==> config.mk <==
export PLATFORM = ihp-sg13g2
export DESIGN_NAME = spi_master_sched
export DESIGN_NICKNAME = d
export VERILOG_FILES = /design/src/rtl/spi_sched_pkg.sv /design/src/rtl/spi_rr_arb.sv /design/src/rtl/spi_master_sched.sv
export SDC_FILE = /design/constraint.sdc
export NUM_CORES = 1
export LEC_CHECK = 0
export BUFFER_PORTS_ARGS = -buffer_cell sg13g2_buf_2
export CAP_MARGIN = 20
export CORE_MARGIN = 18
export CORE_UTILIZATION = 50
export CTS_CLUSTER_DIAMETER = 200
export CTS_CLUSTER_SIZE = 6
export DETAILED_ROUTE_END_ITERATION = 10
export GPL_TIMING_DRIVEN = 0
export PLACE_DENSITY = 0.74
export SYNTH_ARGS = -nofsm -noshare
export SYNTH_HDL_FRONTEND = slang
export SYNTH_SLANG_ARGS = --single-unit
==> constraint.sdc <==
create_clock -name clk -period 1.4 [get_ports clk]
set_input_delay 0.21 -clock clk [delete_from_list [all_inputs] [get_ports clk]]
set_output_delay 0.21 -clock clk [all_outputs]
set_load 0.01 [all_outputs]
==> src/rtl/spi_sched_pkg.sv <==
// Shared types and frame constants for the two-requester SPI master scheduler.
package spi_sched_pkg;

   localparam int unsigned N_REQ          = 2;
   localparam int unsigned CMD_W          = 2;
   localparam int unsigned DATA_W         = 8;
   localparam int unsigned WORD_W         = CMD_W + DATA_W;
   localparam int unsigned CNT_W          = 5;

   localparam int unsigned CMD_CYCLE      = 1;
   localparam int unsigned DATA_FIRST     = 2;
   localparam int unsigned DATA_LAST      = 11;
   localparam int unsigned WR_FRAME_LEN   = 12;
   localparam int unsigned MISO_START_DEF = 15;

   typedef enum logic [1:0] {
      CMD_WR_ADDR = 2'b00,
      CMD_WR_DATA = 2'b01,
      CMD_RD_ADDR = 2'b10,
      CMD_RD_DATA = 2'b11
   } cmd_e;

   typedef enum logic [1:0] {
      ST_IDLE,
      ST_SHIFT,
      ST_CAPTURE,
      ST_ERR
   } state_e;

   typedef struct packed {
      cmd_e               cmd;
      logic [DATA_W-1:0]  data;
   } req_word_t;

   // MOSI level for frame cycle k; cycle 1 previews the word MSB for the slave's command decode.
   function automatic logic mosi_bit(input logic [CNT_W-1:0] k, input req_word_t w);
      logic [WORD_W-1:0] bits;
      logic [CNT_W-1:0]  idx;
      bits     = w;
      idx      = CNT_W'(DATA_LAST) - k;
      mosi_bit = 1'b0;
      if (k == CNT_W'(CMD_CYCLE)) begin
         mosi_bit = bits[WORD_W-1];
      end else if ((k >= CNT_W'(DATA_FIRST)) && (k <= CNT_W'(DATA_LAST))) begin
         mosi_bit = bits[idx[3:0]];
      end
   endfunction

endpackage

==> src/rtl/spi_rr_arb.sv <==
// Two-way round-robin arbiter with a lock mask; pointer moves past the requester just served.
module spi_rr_arb
   import spi_sched_pkg::*;
(
   input  logic             clk,
   input  logic             rst_n,
   input  logic [N_REQ-1:0] valid,
   input  logic [N_REQ-1:0] mask,
   input  logic             advance,
   output logic [N_REQ-1:0] grant,
   output logic             pointer
);

   logic [N_REQ-1:0] elig;
   logic             ptr_q;
   logic             ptr_d;

   always_comb begin
      elig  = valid & mask;
      grant = elig;
      if (elig == 2'b11) begin
         grant = ptr_q ? 2'b10 : 2'b01;
      end
   end

   always_comb begin
      ptr_d = ptr_q;
      if (advance && (grant != 2'b00)) begin
         ptr_d = grant[0];
      end
   end

   always_ff @(posedge clk or negedge rst_n) begin
      if (!rst_n) begin
         ptr_q <= 1'b0;
      end else begin
         ptr_q <= ptr_d;
      end
   end

   assign pointer = ptr_q;

endmodule

==> src/rtl/spi_master_sched.sv <==
// Two-requester SPI master: arbitrates command words, serializes frames on SS_n/MOSI,
// captures read replies from MISO and guards the slave's address-latched flag.
module spi_master_sched
   import spi_sched_pkg::*;
#(
   parameter int unsigned MISO_START = MISO_START_DEF
) (
   input  logic                    clk,
   input  logic                    rst_n,
   input  logic [N_REQ-1:0]        req_valid,
   input  logic [N_REQ*CMD_W-1:0]  req_cmd,
   input  logic [N_REQ*DATA_W-1:0] req_data,
   output logic [N_REQ-1:0]        req_ready,
   output logic                    rsp_valid,
   output logic                    rsp_id,
   output logic                    rsp_err,
   output logic [DATA_W-1:0]       rsp_data,
   output logic                    SS_n,
   output logic                    MOSI,
   input  logic                    MISO,
   output logic                    busy
);

   localparam logic [CNT_W-1:0] CAP_FIRST = CNT_W'(MISO_START);
   localparam logic [CNT_W-1:0] CAP_LAST  = CNT_W'(MISO_START + 7);

   state_e            state_q, state_d;
   logic [CNT_W-1:0]  cnt_q, cnt_d;
   req_word_t         word_q, word_d;
   logic              id_q, id_d;
   logic [DATA_W-1:0] shreg_q, shreg_d;
   logic              addr_valid_q, addr_valid_d;
   logic              owner_q, owner_d;
   logic              ss_q, ss_d;
   logic              mosi_q, mosi_d;
   logic              rsp_valid_q, rsp_valid_d;
   logic              rsp_id_q, rsp_id_d;
   logic              rsp_err_q, rsp_err_d;
   logic [DATA_W-1:0] rsp_data_q, rsp_data_d;
   logic              busy_q, busy_d;

   logic [N_REQ-1:0]  arb_valid;
   logic [N_REQ-1:0]  lock_mask;
   logic [N_REQ-1:0]  grant;
   logic              arb_ptr_unused;
   logic              xfer;
   logic              gid;
   req_word_t         sel_word;

   // Grants only happen in IDLE; a held address restricts grants to its owner.
   always_comb begin
      arb_valid = (state_q == ST_IDLE) ? req_valid : 2'b00;
      lock_mask = 2'b11;
      if (addr_valid_q) begin
         lock_mask = owner_q ? 2'b10 : 2'b01;
      end
   end

   spi_rr_arb u_arb (
      .clk     (clk),
      .rst_n   (rst_n),
      .valid   (arb_valid),
      .mask    (lock_mask),
      .advance (xfer),
      .grant   (grant),
      .pointer (arb_ptr_unused)
   );

   always_comb begin
      req_ready = grant;
      xfer      = |grant;
      gid       = grant[1];
      if (gid) begin
         sel_word.cmd  = cmd_e'(req_cmd[2*CMD_W-1:CMD_W]);
         sel_word.data = req_data[2*DATA_W-1:DATA_W];
      end else begin
         sel_word.cmd  = cmd_e'(req_cmd[CMD_W-1:0]);
         sel_word.data = req_data[DATA_W-1:0];
      end
   end

   // Next-state and registered-output logic; MOSI/SS_n are computed for the upcoming frame cycle.
   always_comb begin
      state_d      = state_q;
      cnt_d        = cnt_q;
      word_d       = word_q;
      id_d         = id_q;
      shreg_d      = shreg_q;
      addr_valid_d = addr_valid_q;
      owner_d      = owner_q;
      ss_d         = ss_q;
      mosi_d       = 1'b0;
      rsp_valid_d  = 1'b0;
      rsp_id_d     = rsp_id_q;
      rsp_err_d    = rsp_err_q;
      rsp_data_d   = rsp_data_q;

      case (state_q)
         ST_IDLE: begin
            ss_d = 1'b1;
            if (xfer) begin
               word_d = sel_word;
               id_d   = gid;
               cnt_d  = '0;
               if ((sel_word.cmd == CMD_RD_DATA) && !addr_valid_q) begin
                  state_d     = ST_ERR;
                  rsp_valid_d = 1'b1;
                  rsp_err_d   = 1'b1;
                  rsp_data_d  = '0;
                  rsp_id_d    = gid;
               end else begin
                  state_d = ST_SHIFT;
                  ss_d    = 1'b0;
                  if (sel_word.cmd == CMD_RD_ADDR) begin
                     addr_valid_d = 1'b1;
                     owner_d      = gid;
                  end else if (sel_word.cmd == CMD_RD_DATA) begin
                     addr_valid_d = 1'b0;
                  end
               end
            end
         end
         ST_SHIFT: begin
            ss_d  = 1'b0;
            cnt_d = cnt_q + CNT_W'(1);
            if (cnt_q == CNT_W'(DATA_LAST)) begin
               if (word_q.cmd == CMD_RD_DATA) begin
                  state_d = ST_CAPTURE;
               end else begin
                  state_d = ST_IDLE;
                  ss_d    = 1'b1;
               end
            end else begin
               mosi_d = mosi_bit(cnt_q + CNT_W'(1), word_q);
            end
         end
         ST_CAPTURE: begin
            ss_d  = 1'b0;
            cnt_d = cnt_q + CNT_W'(1);
            if (cnt_q >= CAP_FIRST) begin
               shreg_d = {shreg_q[DATA_W-2:0], MISO};
            end
            if (cnt_q == CAP_LAST) begin
               state_d     = ST_IDLE;
               ss_d        = 1'b1;
               rsp_valid_d = 1'b1;
               rsp_err_d   = 1'b0;
               rsp_id_d    = id_q;
               rsp_data_d  = {shreg_q[DATA_W-2:0], MISO};
            end
         end
         ST_ERR: begin
            state_d = ST_IDLE;
            ss_d    = 1'b1;
         end
         default: begin
            state_d = ST_IDLE;
            ss_d    = 1'b1;
         end
      endcase

      busy_d = (state_d != ST_IDLE);
   end

   always_ff @(posedge clk or negedge rst_n) begin
      if (!rst_n) begin
         state_q      <= ST_IDLE;
         cnt_q        <= '0;
         word_q       <= '0;
         id_q         <= 1'b0;
         shreg_q      <= '0;
         addr_valid_q <= 1'b0;
         owner_q      <= 1'b0;
         ss_q         <= 1'b1;
         mosi_q       <= 1'b0;
         rsp_valid_q  <= 1'b0;
         rsp_id_q     <= 1'b0;
         rsp_err_q    <= 1'b0;
         rsp_data_q   <= '0;
         busy_q       <= 1'b0;
      end else begin
         state_q      <= state_d;
         cnt_q        <= cnt_d;
         word_q       <= word_d;
         id_q         <= id_d;
         shreg_q      <= shreg_d;
         addr_valid_q <= addr_valid_d;
         owner_q      <= owner_d;
         ss_q         <= ss_d;
         mosi_q       <= mosi_d;
         rsp_valid_q  <= rsp_valid_d;
         rsp_id_q     <= rsp_id_d;
         rsp_err_q    <= rsp_err_d;
         rsp_data_q   <= rsp_data_d;
         busy_q       <= busy_d;
      end
   end

   assign SS_n      = ss_q;
   assign MOSI      = mosi_q;
   assign rsp_valid = rsp_valid_q;
   assign rsp_id    = rsp_id_q;
   assign rsp_err   = rsp_err_q;
   assign rsp_data  = rsp_data_q;
   assign busy      = busy_q;

endmodule
**After elaboration in Yosys (flattened, before gate mapping)**

Cells that the tools add are included.

- Bits in registers: 42
- Bits of input ports: 25
- Logic and storage cells: 97
- Output and inout bits: 16

- Bitwise gates (word level): 2
- Muxes and demuxes: 42
- Add/subtract/negate cells: 2
- Reduce and logical (&&, ||, !) cells: 18
- Magnitude comparators: 4
- Eq/ne operators: 13

Operator list:

| operator | number |
|---|---|
| $mux 8 | 3 |
| $mux 2 | 10 |
| $mux 1 | 19 |
| $pmux 8 s2 | 1 |
| $eq 2x2->1 const B | 6 |
| $reduce_and 4->1 | 3 |
| $mux 10 | 1 |
| $pmux 5 s2 | 1 |
| $reduce_bool 2->1 | 5 |
| $pmux 2 s4 | 1 |
| $pmux 1 s2 | 3 |
| $reduce_and 2->1 | 3 |
| $add 5x1->5 const B | 1 |
| $eq 5x1->1 const B | 1 |
| $eq 5x4->1 const B | 1 |
| $eq 5x5->1 const B | 1 |
| $ge 5x2->1 const B | 1 |
| $ge 5x4->1 const B | 1 |
| $le 5x4->1 const B | 1 |
| $lt 4x5->1 const B | 1 |
| $mux 5 | 1 |
| $bmux 1 s4 | 1 |
| $ne 2x1->1 const B | 2 |
| $pmux 1 s4 | 1 |
| other kinds (9) | 12 |

**Logic depth before layout (Yosys ltp)**

Gate-level depths: netlist of run 1.

- Depth in word-level cells: 12
- Mapped depth: 8
- Mapped depth without buffers: 6

**Cells and area by module**

A second synthesis of run 1 with hierarchy kept.

- Cells, all modules: 223
- Area, all modules: 3,971.5 um^2

Modules (own cells, without submodules):

| module | cells an instance | instances | sequential area each (um^2) | area each (um^2) |
|---|---|---|---|---|
| spi_master_sched | 213 | 1 | 2,008.5 | 3,840.9 |
| spi_rr_arb | 10 | 1 | 49.0 | 130.6 |

**Least setup slack after synthesis of run 1**

No wires, ideal clock.

- Path type: register -> register
- Start point: register state_q[1]
- End point: register rsp_id_q, in the netlist rsp_id
- Library setup time: 0.123 ns
- Setup slack: 0.229 ns
- Data arrival time: 1.048 ns
- Cell stages (with the launch flop): 7
- Data required time: 1.277 ns
- Clock period less this slack: 1.171 ns
- Path buffers: 0
- Path through: dfrbpq_1 nor2_2 nand3_1 o21ai_1 a221oi_1 nor2_2 mux2_2

- Longest elaborated chain between the ends: 10
- Elaborated cells between the ends (all ways): 18
- Classes of those cells: eq/ne (6); mux (6); bitwise (1); reduce/logical (5)

RTL lines:

| element | line | source |
|---|---|---|
| start, declared | spi_master_sched.sv:27 | `state_e state_q, state_d;` |
| start signal, assigned | spi_master_sched.sv:182 | `state_q <= state_d;` |
| $logic_not 2->1 | spi_master_sched.sv:52, spi_master_sched.sv:98 |  |
| $mux 2 | spi_master_sched.sv:52 | `arb_valid = (state_q == ST_IDLE) ? req_valid : 2'b00;` |
| $and 2x2->2 | spi_rr_arb.sv:19 | `elig = valid & mask;` |
| $eq 2x2->1 | spi_rr_arb.sv:21 | `if (elig == 2'b11) begin` |
| $mux 2 | spi_rr_arb.sv:21 |  |
| $mux 10 | spi_master_sched.sv:73 | `if (gid) begin` |
| $eq 2x2->1 | spi_master_sched.sv:105 | `if ((sel_word.cmd == CMD_RD_DATA) && !addr_valid_q) begin` |
| $logic_and 1x1->1 | spi_master_sched.sv:105 |  |
| $ne 2x1->1 (no line) | -- |  |
| $reduce_and 4->1 (no line) | -- |  |
| end signal, assigned | spi_master_sched.sv:192 | `rsp_id_q <= rsp_id_d;` |
| end, declared | spi_master_sched.sv:37 | `logic rsp_id_q, rsp_id_d;` |

Parallel ways exist; a longest one is shown, timed or not. The select of a mux whose other input is x is not followed.
A chain may end at the register's enable or synchronous reset.

**Worst setup path in the final report of run 1**

- Start point: register state_q[1]
- End point: register rsp_data_q[3], in the netlist rsp_data[3]

- Longest elaborated chain between the ends: 10
- Elaborated cells between the ends (all ways): 16
- Classes of those cells: eq/ne (6); mux (4); bitwise (1); reduce/logical (5)

RTL lines:

| element | line | source |
|---|---|---|
| $logic_not 2->1 | spi_master_sched.sv:52, spi_master_sched.sv:98 |  |
| $mux 2 | spi_master_sched.sv:52 |  |
| $and 2x2->2 | spi_rr_arb.sv:19 |  |
| $eq 2x2->1 | spi_rr_arb.sv:21 |  |
| $mux 2 | spi_rr_arb.sv:21 |  |
| $mux 10 | spi_master_sched.sv:73 |  |
| $eq 2x2->1 | spi_master_sched.sv:105 |  |
| $logic_and 1x1->1 | spi_master_sched.sv:105 |  |
| $ne 2x1->1 (no line) | -- |  |
| $reduce_and 4->1 (no line) | -- |  |
| end signal, assigned | spi_master_sched.sv:194 | `rsp_data_q <= rsp_data_d;` |
| end, declared | spi_master_sched.sv:39 | `logic [DATA_W-1:0] rsp_data_q, rsp_data_d;` |

Parallel ways exist; a longest one is shown, timed or not.

==> impl_metrics.ini, run 1 <==
[final_layout]
area_growth_pct = 26.4
final_common_cell = buf_2
instances_no_fill = 297
final_util = 0.658
fin_area_um2 = 4700
n_antenna_cell = 0
final_cell_mix = 49 x buf_2, 39 x dfrbpq_1, 31 x buf_1
nNetsFinal = 318
drive_gt1_frac = 0.259

[critical_path]
critical_path_class = flop to flop
cp-start-kind = flop
required_ns = 1.51
reg2reg_depth = 9
r2r_setup_slack_ns = 0.02
cp-startpoint = state_q[1]
end_kind = flop
crit_arrival_ns = 1.49
crit_fanout = 8
r2r-end = rsp_data[3]
reg2reg_from = state_q[1]

[hold_path]
min_path_type = input port to async pin

[yosys]
yosysTopAreaCell = dfrbpq_1
ys_top_cells_by_area = dfrbpq_1 55%, mux2_1 7.3%, o21ai_1 5.4%
synth_area_per_cell_um2 = 18.5
synthDistinctLibCells = 24
synth_flop_cell = dfrbpq_1
synth_top_area_frac = 0.553
netlist_area_um2 = 3720
yosysWarnings = 1
synth_seq_cells = 42
syn-num-nets = 226
syn_inst = 201
synth_seq_area_share = 0.553

[routing]
wl_per_cell_um = 24.6
final_antenna_net_count = 0
drtIter0Drc = 123
post_drt_via_cell_ratio = 6.11
totalWireLength_um = 7300
dr.pass1.iters = 4
vias = 1814
drc = 0

[pwr]
p_leak_nw = 183
vdd_drop_max_v = 0.00522
power_density_nw_per_um2 = 815

[placement]
port_buffers = 40
gp_congestion = 0.506
dp.cells = 254
placed_area_um2 = 4180
dpl.hpwl_um = 5010

[timing]
slew_headroom = 0.910
tns_ns = 0
fanout_violations = 0
setup_viol = 0
fin_crit_sh = 0.984
worstMarginPinSlew_ns = 0.226
fmax_ghz = 0.726
min_period_ns = 1.38
maxSlewViolCount = 0
finClkSkew_ns = 0.00530
hold_slack_ns = 0.176
rsz0062_at_grt = yes
hold_viol = 0

[run_status]
status = completed

[global_routing]
antenna_found_initial = 0
grt-ovfl-total = 0
grt_pass1_wl_um = 11200
gr-usage-all-layers = 0.0692
grt_pass1_vias = 1792
grt_max_degree = 9

[die]
dieWidth_um = 122
die_area_um2 = 15000
rows = 22
core_region_area_um2 = 7150
tap_cells = 0
initial_core_util = 0.521
ios = 41
die_h_um = 122

[clock_network]
clk_pin_slew_worst_paths_ns = 0.05
cts_hold_buf = 0
cts.sinks = 42
h-tree-depth = 3
clk_latency_ns = 0.23
cts.path.max_buffers = 2
numCtsBuffers = 9
cts_tree = built
root_buffer = buf_4

[job]
maxCapViolCount = 0
==> timing repair <==
item / CTS / global route
setup buffers: 17 / 14
gates resized for setup: 11 / 17
endpoints found under the setup margin: 20 / 33
pin swaps: 7 / 14
==> cell usage after synthesis (3+ instances only) <==
| cell | instances |
|---|---|
| nand2_1 | 13 |
| a22oi_1 | 9 |
| a21o_1 | 15 |
| a21oi_1 | 3 |
| dfrbpq_1 | 42 |
| o21ai_1 | 22 |
| buf_2 | 4 |
| nor2_2 | 4 |
| mux2_1 | 15 |
| inv_1 | 20 |
| nor3_1 | 4 |
| nor2_1 | 6 |
| nand3_1 | 9 |
| nor2b_1 | 5 |
| and3_1 | 3 |
| nand4_1 | 5 |
| and2_1 | 11 |
==> logic make-up after synthesis <==
logic type,Yosys count,synth area share
xor+xnor,1,0.00390
simple gates,62,0.149
mux,18,0.0989
buf+inv,27,0.0492
flops,42,0.553
compound gates,51,0.146
==> stage by stage <==
stage / power (mW) / setup slack (ns)
floorplan: 2.87 / 0.229
global placement: 3.09 / 0.0370
detailed placement: 3.13 / -0.207
CTS: 3.73 / 0.00135
global route: 4.04 / -0.0525
finish: 3.84 / 0.0220
==> worst max path at each step <==
stage,to,slack [ns]
floorplan,rsp_id,0.23
global placement,rsp_data[5],0.04
detailed placement,rsp_data[3],-0.21
CTS,req_ready[1],0.001
global route,rsp_data[3],-0.05
finish,rsp_data[3],0.02
==> critical path, stage by stage (launching register included) <==
cell and delay (ns):
dfrbpq_2 0.20, nor2_2 0.12, buf_2 0.11, and3_1 0.14
nand3_1 0.11, a221oi_1 0.21, nor2_2 0.09, buf_8 0.09
buf_16 0.07, a21o_1 0.10
==> state kept, by name (all words and copies together), names as in the netlist, 2 cells and up <==
signal and cells:
word_q 10, rsp_data 8, shreg_q 7, cnt_q 5, state_q 2
==> routing by layer <==
layer	GRT usage	wire (um)	up-vias
Metal1	-	-	921
Metal2	0.172	3860	810
Metal3	0.107	2980	79
Metal4	0.00480	439	4
Metal5	0	18	-
==> final cells by class <==
type / count / area [um^2]
fill: 357 / 2440
sequential: 42 / 2060
multi-input combinational: 132 / 1500
timing repair buffer: 81 / 784
clock buffer: 9 / 131
inverter: 20 / 109
buffer: 7 / 90.7
clock inverter: 6 / 32.7
==> power by group <==
group          switching, mW  internal (mW)  total, mW
sequential             0.143           2.07       2.22
clock                  0.282          0.249      0.531
combinational          0.516          0.573       1.09
Power figures use the tool's default switching activity.
==> run 2, diff against run 1 <==
--- a/config.mk
+++ b/config.mk
@@ -13,7 +13,7 @@
 export CTS_CLUSTER_SIZE = 6
 export DETAILED_ROUTE_END_ITERATION = 10
 export GPL_TIMING_DRIVEN = 0
-export PLACE_DENSITY = 0.74
+export PLACE_DENSITY = 0.8
 export SYNTH_ARGS = -nofsm -noshare
 export SYNTH_HDL_FRONTEND = slang
 export SYNTH_SLANG_ARGS = --single-unit
==> impl_metrics.ini, run 2 (synthesized netlist as in run 1, its figures left out) <==
[die]
ios = 41
rows = 22
die_h_um = 122
initial_core_util = 0.521
core_region_area_um2 = 7150
dieWidth_um = 122
tap_cells = 0
die_area_um2 = 15000

[critical_path]
r2r_setup_slack_ns = 0.04
required_ns = 1.49
critPathMaxStageDelay_ns = 0.17
cpMostUsedCell = buf_1
critical_path_class = flop to flop
path_cells = buf_2 > buf_8 > nor2b_2 > nand4_1 > buf_1 > buf_1 > buf_1 > buf_1 > buf_2 > buf_1 > buf_1 > nand2_1 > nand4_1
crit_fanout = 8
crit_arrival_ns = 1.46
slowest_stage = dfrbpq_1
cp-start-kind = flop
end_kind = flop

[final_layout]
largest_register_ffs = 10
nNetsFinal = 314
area_growth_pct = 24.6
final_common_cell = buf_2
n_antenna_cell = 0
regMostFlops = word_q
final_util = 0.649
final_cell_mix = 45 x buf_2, 39 x dfrbpq_1, 30 x buf_1
drive_gt1_frac = 0.253

[global_routing]
gr-usage-all-layers = 0.0685
antenna_found_initial = 0
grt_pass1_vias = 1812
grt-ovfl-total = 0
grt_pass1_wl_um = 11300
grt_max_degree = 9

[timing]
fmax_ghz = 0.733
maxSlewViolCount = 0
min_period_ns = 1.36
tns_ns = 0
rsz0062_at_grt = yes
fanout_violations = 0
slew_headroom = 0.897
finClkSkew_ns = 0.00658
worstMarginPinSlew_ns = 0.257
fin_crit_sh = 0.975
hold_viol = 0
setup_viol = 0

[routing]
wl_metal2_um = 4130
totalWireLength_um = 7340
final_antenna_net_count = 0
dr.pass1.iters = 4
wl_metal3_um = 2890
post_drt_via_cell_ratio = 6.15
routed.top_layer = Metal4
wl_per_cell_um = 25.1
wl_metal4_um = 318
vias = 1801
drtIter0Drc = 176
drc = 0

[placement]
gp_congestion = 0.481
port_buffers = 40
dpl.hpwl_um = 5070

[clock_network]
cts_hold_buf = 0
clk_latency_ns = 0.23
root_buffer = buf_4
clk_pin_slew_worst_paths_ns = 0.05
h-tree-depth = 3
cts.path.max_buffers = 2
numCtsBuffers = 9
cts_tree = built
cts.sinks = 42

[pwr]
vdd_drop_max_v = 0.00621
p_leak_nw = 184
power_density_nw_per_um2 = 827
fin_total_pwr_mw = 3.84

[run_status]
status = completed

[hold_path]
min_path_type = input port to flop

[job]
maxCapViolCount = 0
## run 2: changes by cell type in the layout (fill, tap and decap cells not counted), sizes merged
cell,change
buf,-4
## run 2: layout make-up
type,count,area (um^2)
fill,364,2510
sequential,42,2060
clock buffer,9,131
multi-input combinational,132,1490
timing repair buffer,77,722
clock inverter,6,32.7
inverter,20,109
buffer,7,88.9
## run 2: critical path, delay by kind of cell, from the launching register on
kind	cells	cell delay, ns
and+or+nand+nor	4	0.37
buffers and inverters	9	0.68
DFF	1	0.17
## run 2: per-stage QoR
step / setup slack [ns] / cell area (um^2) / hold WS (ns) / instances
floorplan: 0.229 / 3720 / 0.278 / 201
global placement: 0.0565 / 4090 / 0.291 / 241
detailed placement: -0.221 / 4180 / 0.294 / 254
CTS: -0.0315 / 4470 / 0.168 / 282
global route: -0.0533 / 4640 / 0.176 / 293
finish: 0.0353 / 4640 / 0.177 / 293
## run 2: final timing paths
check | startpoint | end | cells after the start
min reg2reg | word_q[3] | word_q[3] | 2
max in group asynchronous | rst_n | rsp_data[7] | 5
max reg2reg | cnt_q[0] | busy | 13
min | req_data[6] | word_q[6] | 3
max | cnt_q[0] | busy | 13
min in group asynchronous | rst_n | cnt_q[3] | 2
## run 2: where the power goes
part	total, mW	internal, mW	switching, mW
registers	2.22	2.07	0.149
logic	1.09	0.559	0.527
clock network	0.527	0.249	0.278
total	3.84	2.88	0.953
## run 2: routing by layer
| layer | global-route usage | vias to the layer above |
|---|---|---|
| Metal1 | - | 917 |
| Metal2 | 0.186 | 816 |
| Metal3 | 0.0968 | 68 |
| Metal4 | 0.00192 | 0 |
| Metal5 | 0 | - |
## run 2: timing repair
action                     in CTS  in global routing
gates resized for setup        10                 16
pin swaps                       4                  6
gates cloned                    0                  0
setup endpoints to repair      21                 20
setup buffers                  13                 12
==> run 3, diff against run 2 <==
--- a/config.mk
+++ b/config.mk
@@ -9,6 +9,7 @@
 export CAP_MARGIN = 20
 export CORE_MARGIN = 18
 export CORE_UTILIZATION = 50
+export CTS_BUF_LIST = sg13g2_buf_8
 export CTS_CLUSTER_DIAMETER = 200
 export CTS_CLUSTER_SIZE = 6
 export DETAILED_ROUTE_END_ITERATION = 10
==> constraint.sdc (replaced) <==
create_clock -name clk -period 1.5 [get_ports clk]
set_input_delay 0.225 -clock clk [delete_from_list [all_inputs] [get_ports clk]]
set_output_delay 0.225 -clock clk [all_outputs]
set_load 0.01 [all_outputs]
==> impl_metrics.ini, run 3 (synthesized netlist as in run 1, its figures left out) <==
[die]
die_h_um = 122
rows = 22
tap_cells = 0
ios = 41
initial_core_util = 0.521
core_region_area_um2 = 7150
dieWidth_um = 122
die_area_um2 = 15000

[clock_network]
root_buffer = buf_8
clk_latency_ns = 0.17
cts.path.max_buffers = 2
numCtsBuffers = 9
clk_pin_slew_worst_paths_ns = 0.03
cts_tree = built
h-tree-depth = 3
cts.sinks = 42

[final_layout]
drive_gt1_frac = 0.247
final_cell_mix = 48 x buf_2, 41 x dfrbpq_1, 26 x inv_1
fin_area_um2 = 4510
final_common_cell = buf_2
n_antenna_cell = 0
area_growth_pct = 21.0
nNetsFinal = 296
final_util = 0.631
regMostFlops = word_q
largest_register_ffs = 10

[critical_path]
crit_arrival_ns = 1.44
cp-start-kind = flop
worst-path-buf-inv = 5
critPathMaxStageDelay_ns = 0.18
r2r_setup_slack_ns = 0.11
reg2reg_from = cnt_q[0]
path_cells = buf_2 > buf_2 > nor2b_1 > nand4_1 > nor2_2 > buf_4 > nor2_2 > buf_8 > buf_4 > a21o_1
crit_fanout = 8
required_ns = 1.55
slowest_stage = nand4_1
cp-startpoint = cnt_q[0]
reg2reg_depth = 10
critPathTopFamily = buffers and inverters
r2r-end = rsp_data[1]
end_kind = flop
critical_path_class = flop to flop

[routing]
drtIter0Drc = 148
dr.pass1.iters = 4
post_drt_via_cell_ratio = 6.24
wl_per_cell_um = 24.7
final_antenna_net_count = 0
drc = 0
vias = 1715
totalWireLength_um = 6790

[global_routing]
grt_max_degree = 9
grt_pass1_vias = 1756
antenna_found_initial = 0
gr-usage-all-layers = 0.0657
grt_pass1_wl_um = 10900
grt-ovfl-total = 0

[job]
maxCapViolCount = 0

[hold_path]
min_to = word_q[4]
min_from = req_data[4]
min_path_cells = 3
min_path_type = input port to flop

[timing]
min_period_ns = 1.39
finClkSkew_ns = 0.00337
fanout_violations = 0
worst_slack_ns = 0.114
fmax_ghz = 0.721
tns_ns = 0
rsz0062_at_grt = no
maxSlewViolCount = 0
worstMarginPinSlew_ns = 0.231
fin_crit_sh = 0.924
slew_headroom = 0.908
hold_viol = 0
setup_viol = 0

[pwr]
p_leak_nw = 190
vdd_drop_max_v = 0.00383
fin_total_pwr_mw = 3.72
power_density_nw_per_um2 = 826

[placement]
placed_area_um2 = 4180
dpl.hpwl_um = 5070
gp_congestion = 0.481
post-place-ws_ns = -0.121
port_buffers = 40

[run_status]
status = completed
## run 3: cell types whose count changed in the layout (fill, tap and decap cells not counted)
cell	before	now
buf_2	45	48
buf_8	6	10
buf_1	30	14
buf_4	12	3
dfrbpq_2	3	1
nor2b_1	4	5
and3_2	1	0
dfrbpq_1	39	41
and3_1	2	3
nor2b_2	1	0
## run 3: area by class of cell
type,instances,area (um^2)
plain buffers,7,74.4
clock buffers,9,212
clock inverters,6,32.7
flip-flops and latches,42,2060
inverters,20,109
multi-input cells,132,1490
repair buffers,59,530
fillers,381,2640
## run 3: report_power, final
part / internal [mW] / switching (mW) / total, mW
Sequential: 1.94 / 0.133 / 2.07
Clock: 0.452 / 0.291 / 0.744
Combinational: 0.441 / 0.463 / 0.904
Total: 2.83 / 0.888 / 3.72
## run 3: tightest hold or removal path, stage by stage
cell	delay [ns]
buf_2	0.05
a22oi_1	0.05
o21ai_1	0.04
## run 3: routing by layer
layer   routed length, um  global-route usage
Metal5                  0                   0
Metal4                142                   0
Metal3               2710              0.0956
Metal2               3940               0.177
## run 3: how the worst max path moves through the flow
stage / endpoint / slack [ns] / cells past startpoint
finish: rsp_data[1] / 0.11 / 10
global route: req_ready[1] / 0.006 / 7
CTS: rsp_data[1] / 0.02 / 8
detailed placement: rsp_data[1] / -0.12 / 10
global placement: rsp_data[0] / 0.16 / 7
floorplan: rsp_id / 0.33 / 6
## run 3: what timing repair did
action                                  in CTS  in global routing
pin swaps                                    3                  3
resized for setup                            4                  6
hold buffers                                 0                  0
setup buffers                                4                  2
endpoints found under the setup margin      11                 17
## run 3: stage by stage
step | instances | hold slack, ns
2_1_floorplan | 201 | 0.278
3_5_place_dp | 254 | 0.294
3_3_place_gp | 241 | 0.291
5_1_grt | 275 | 0.258
4_1_cts | 273 | 0.246
6_report | 275 | 0.253
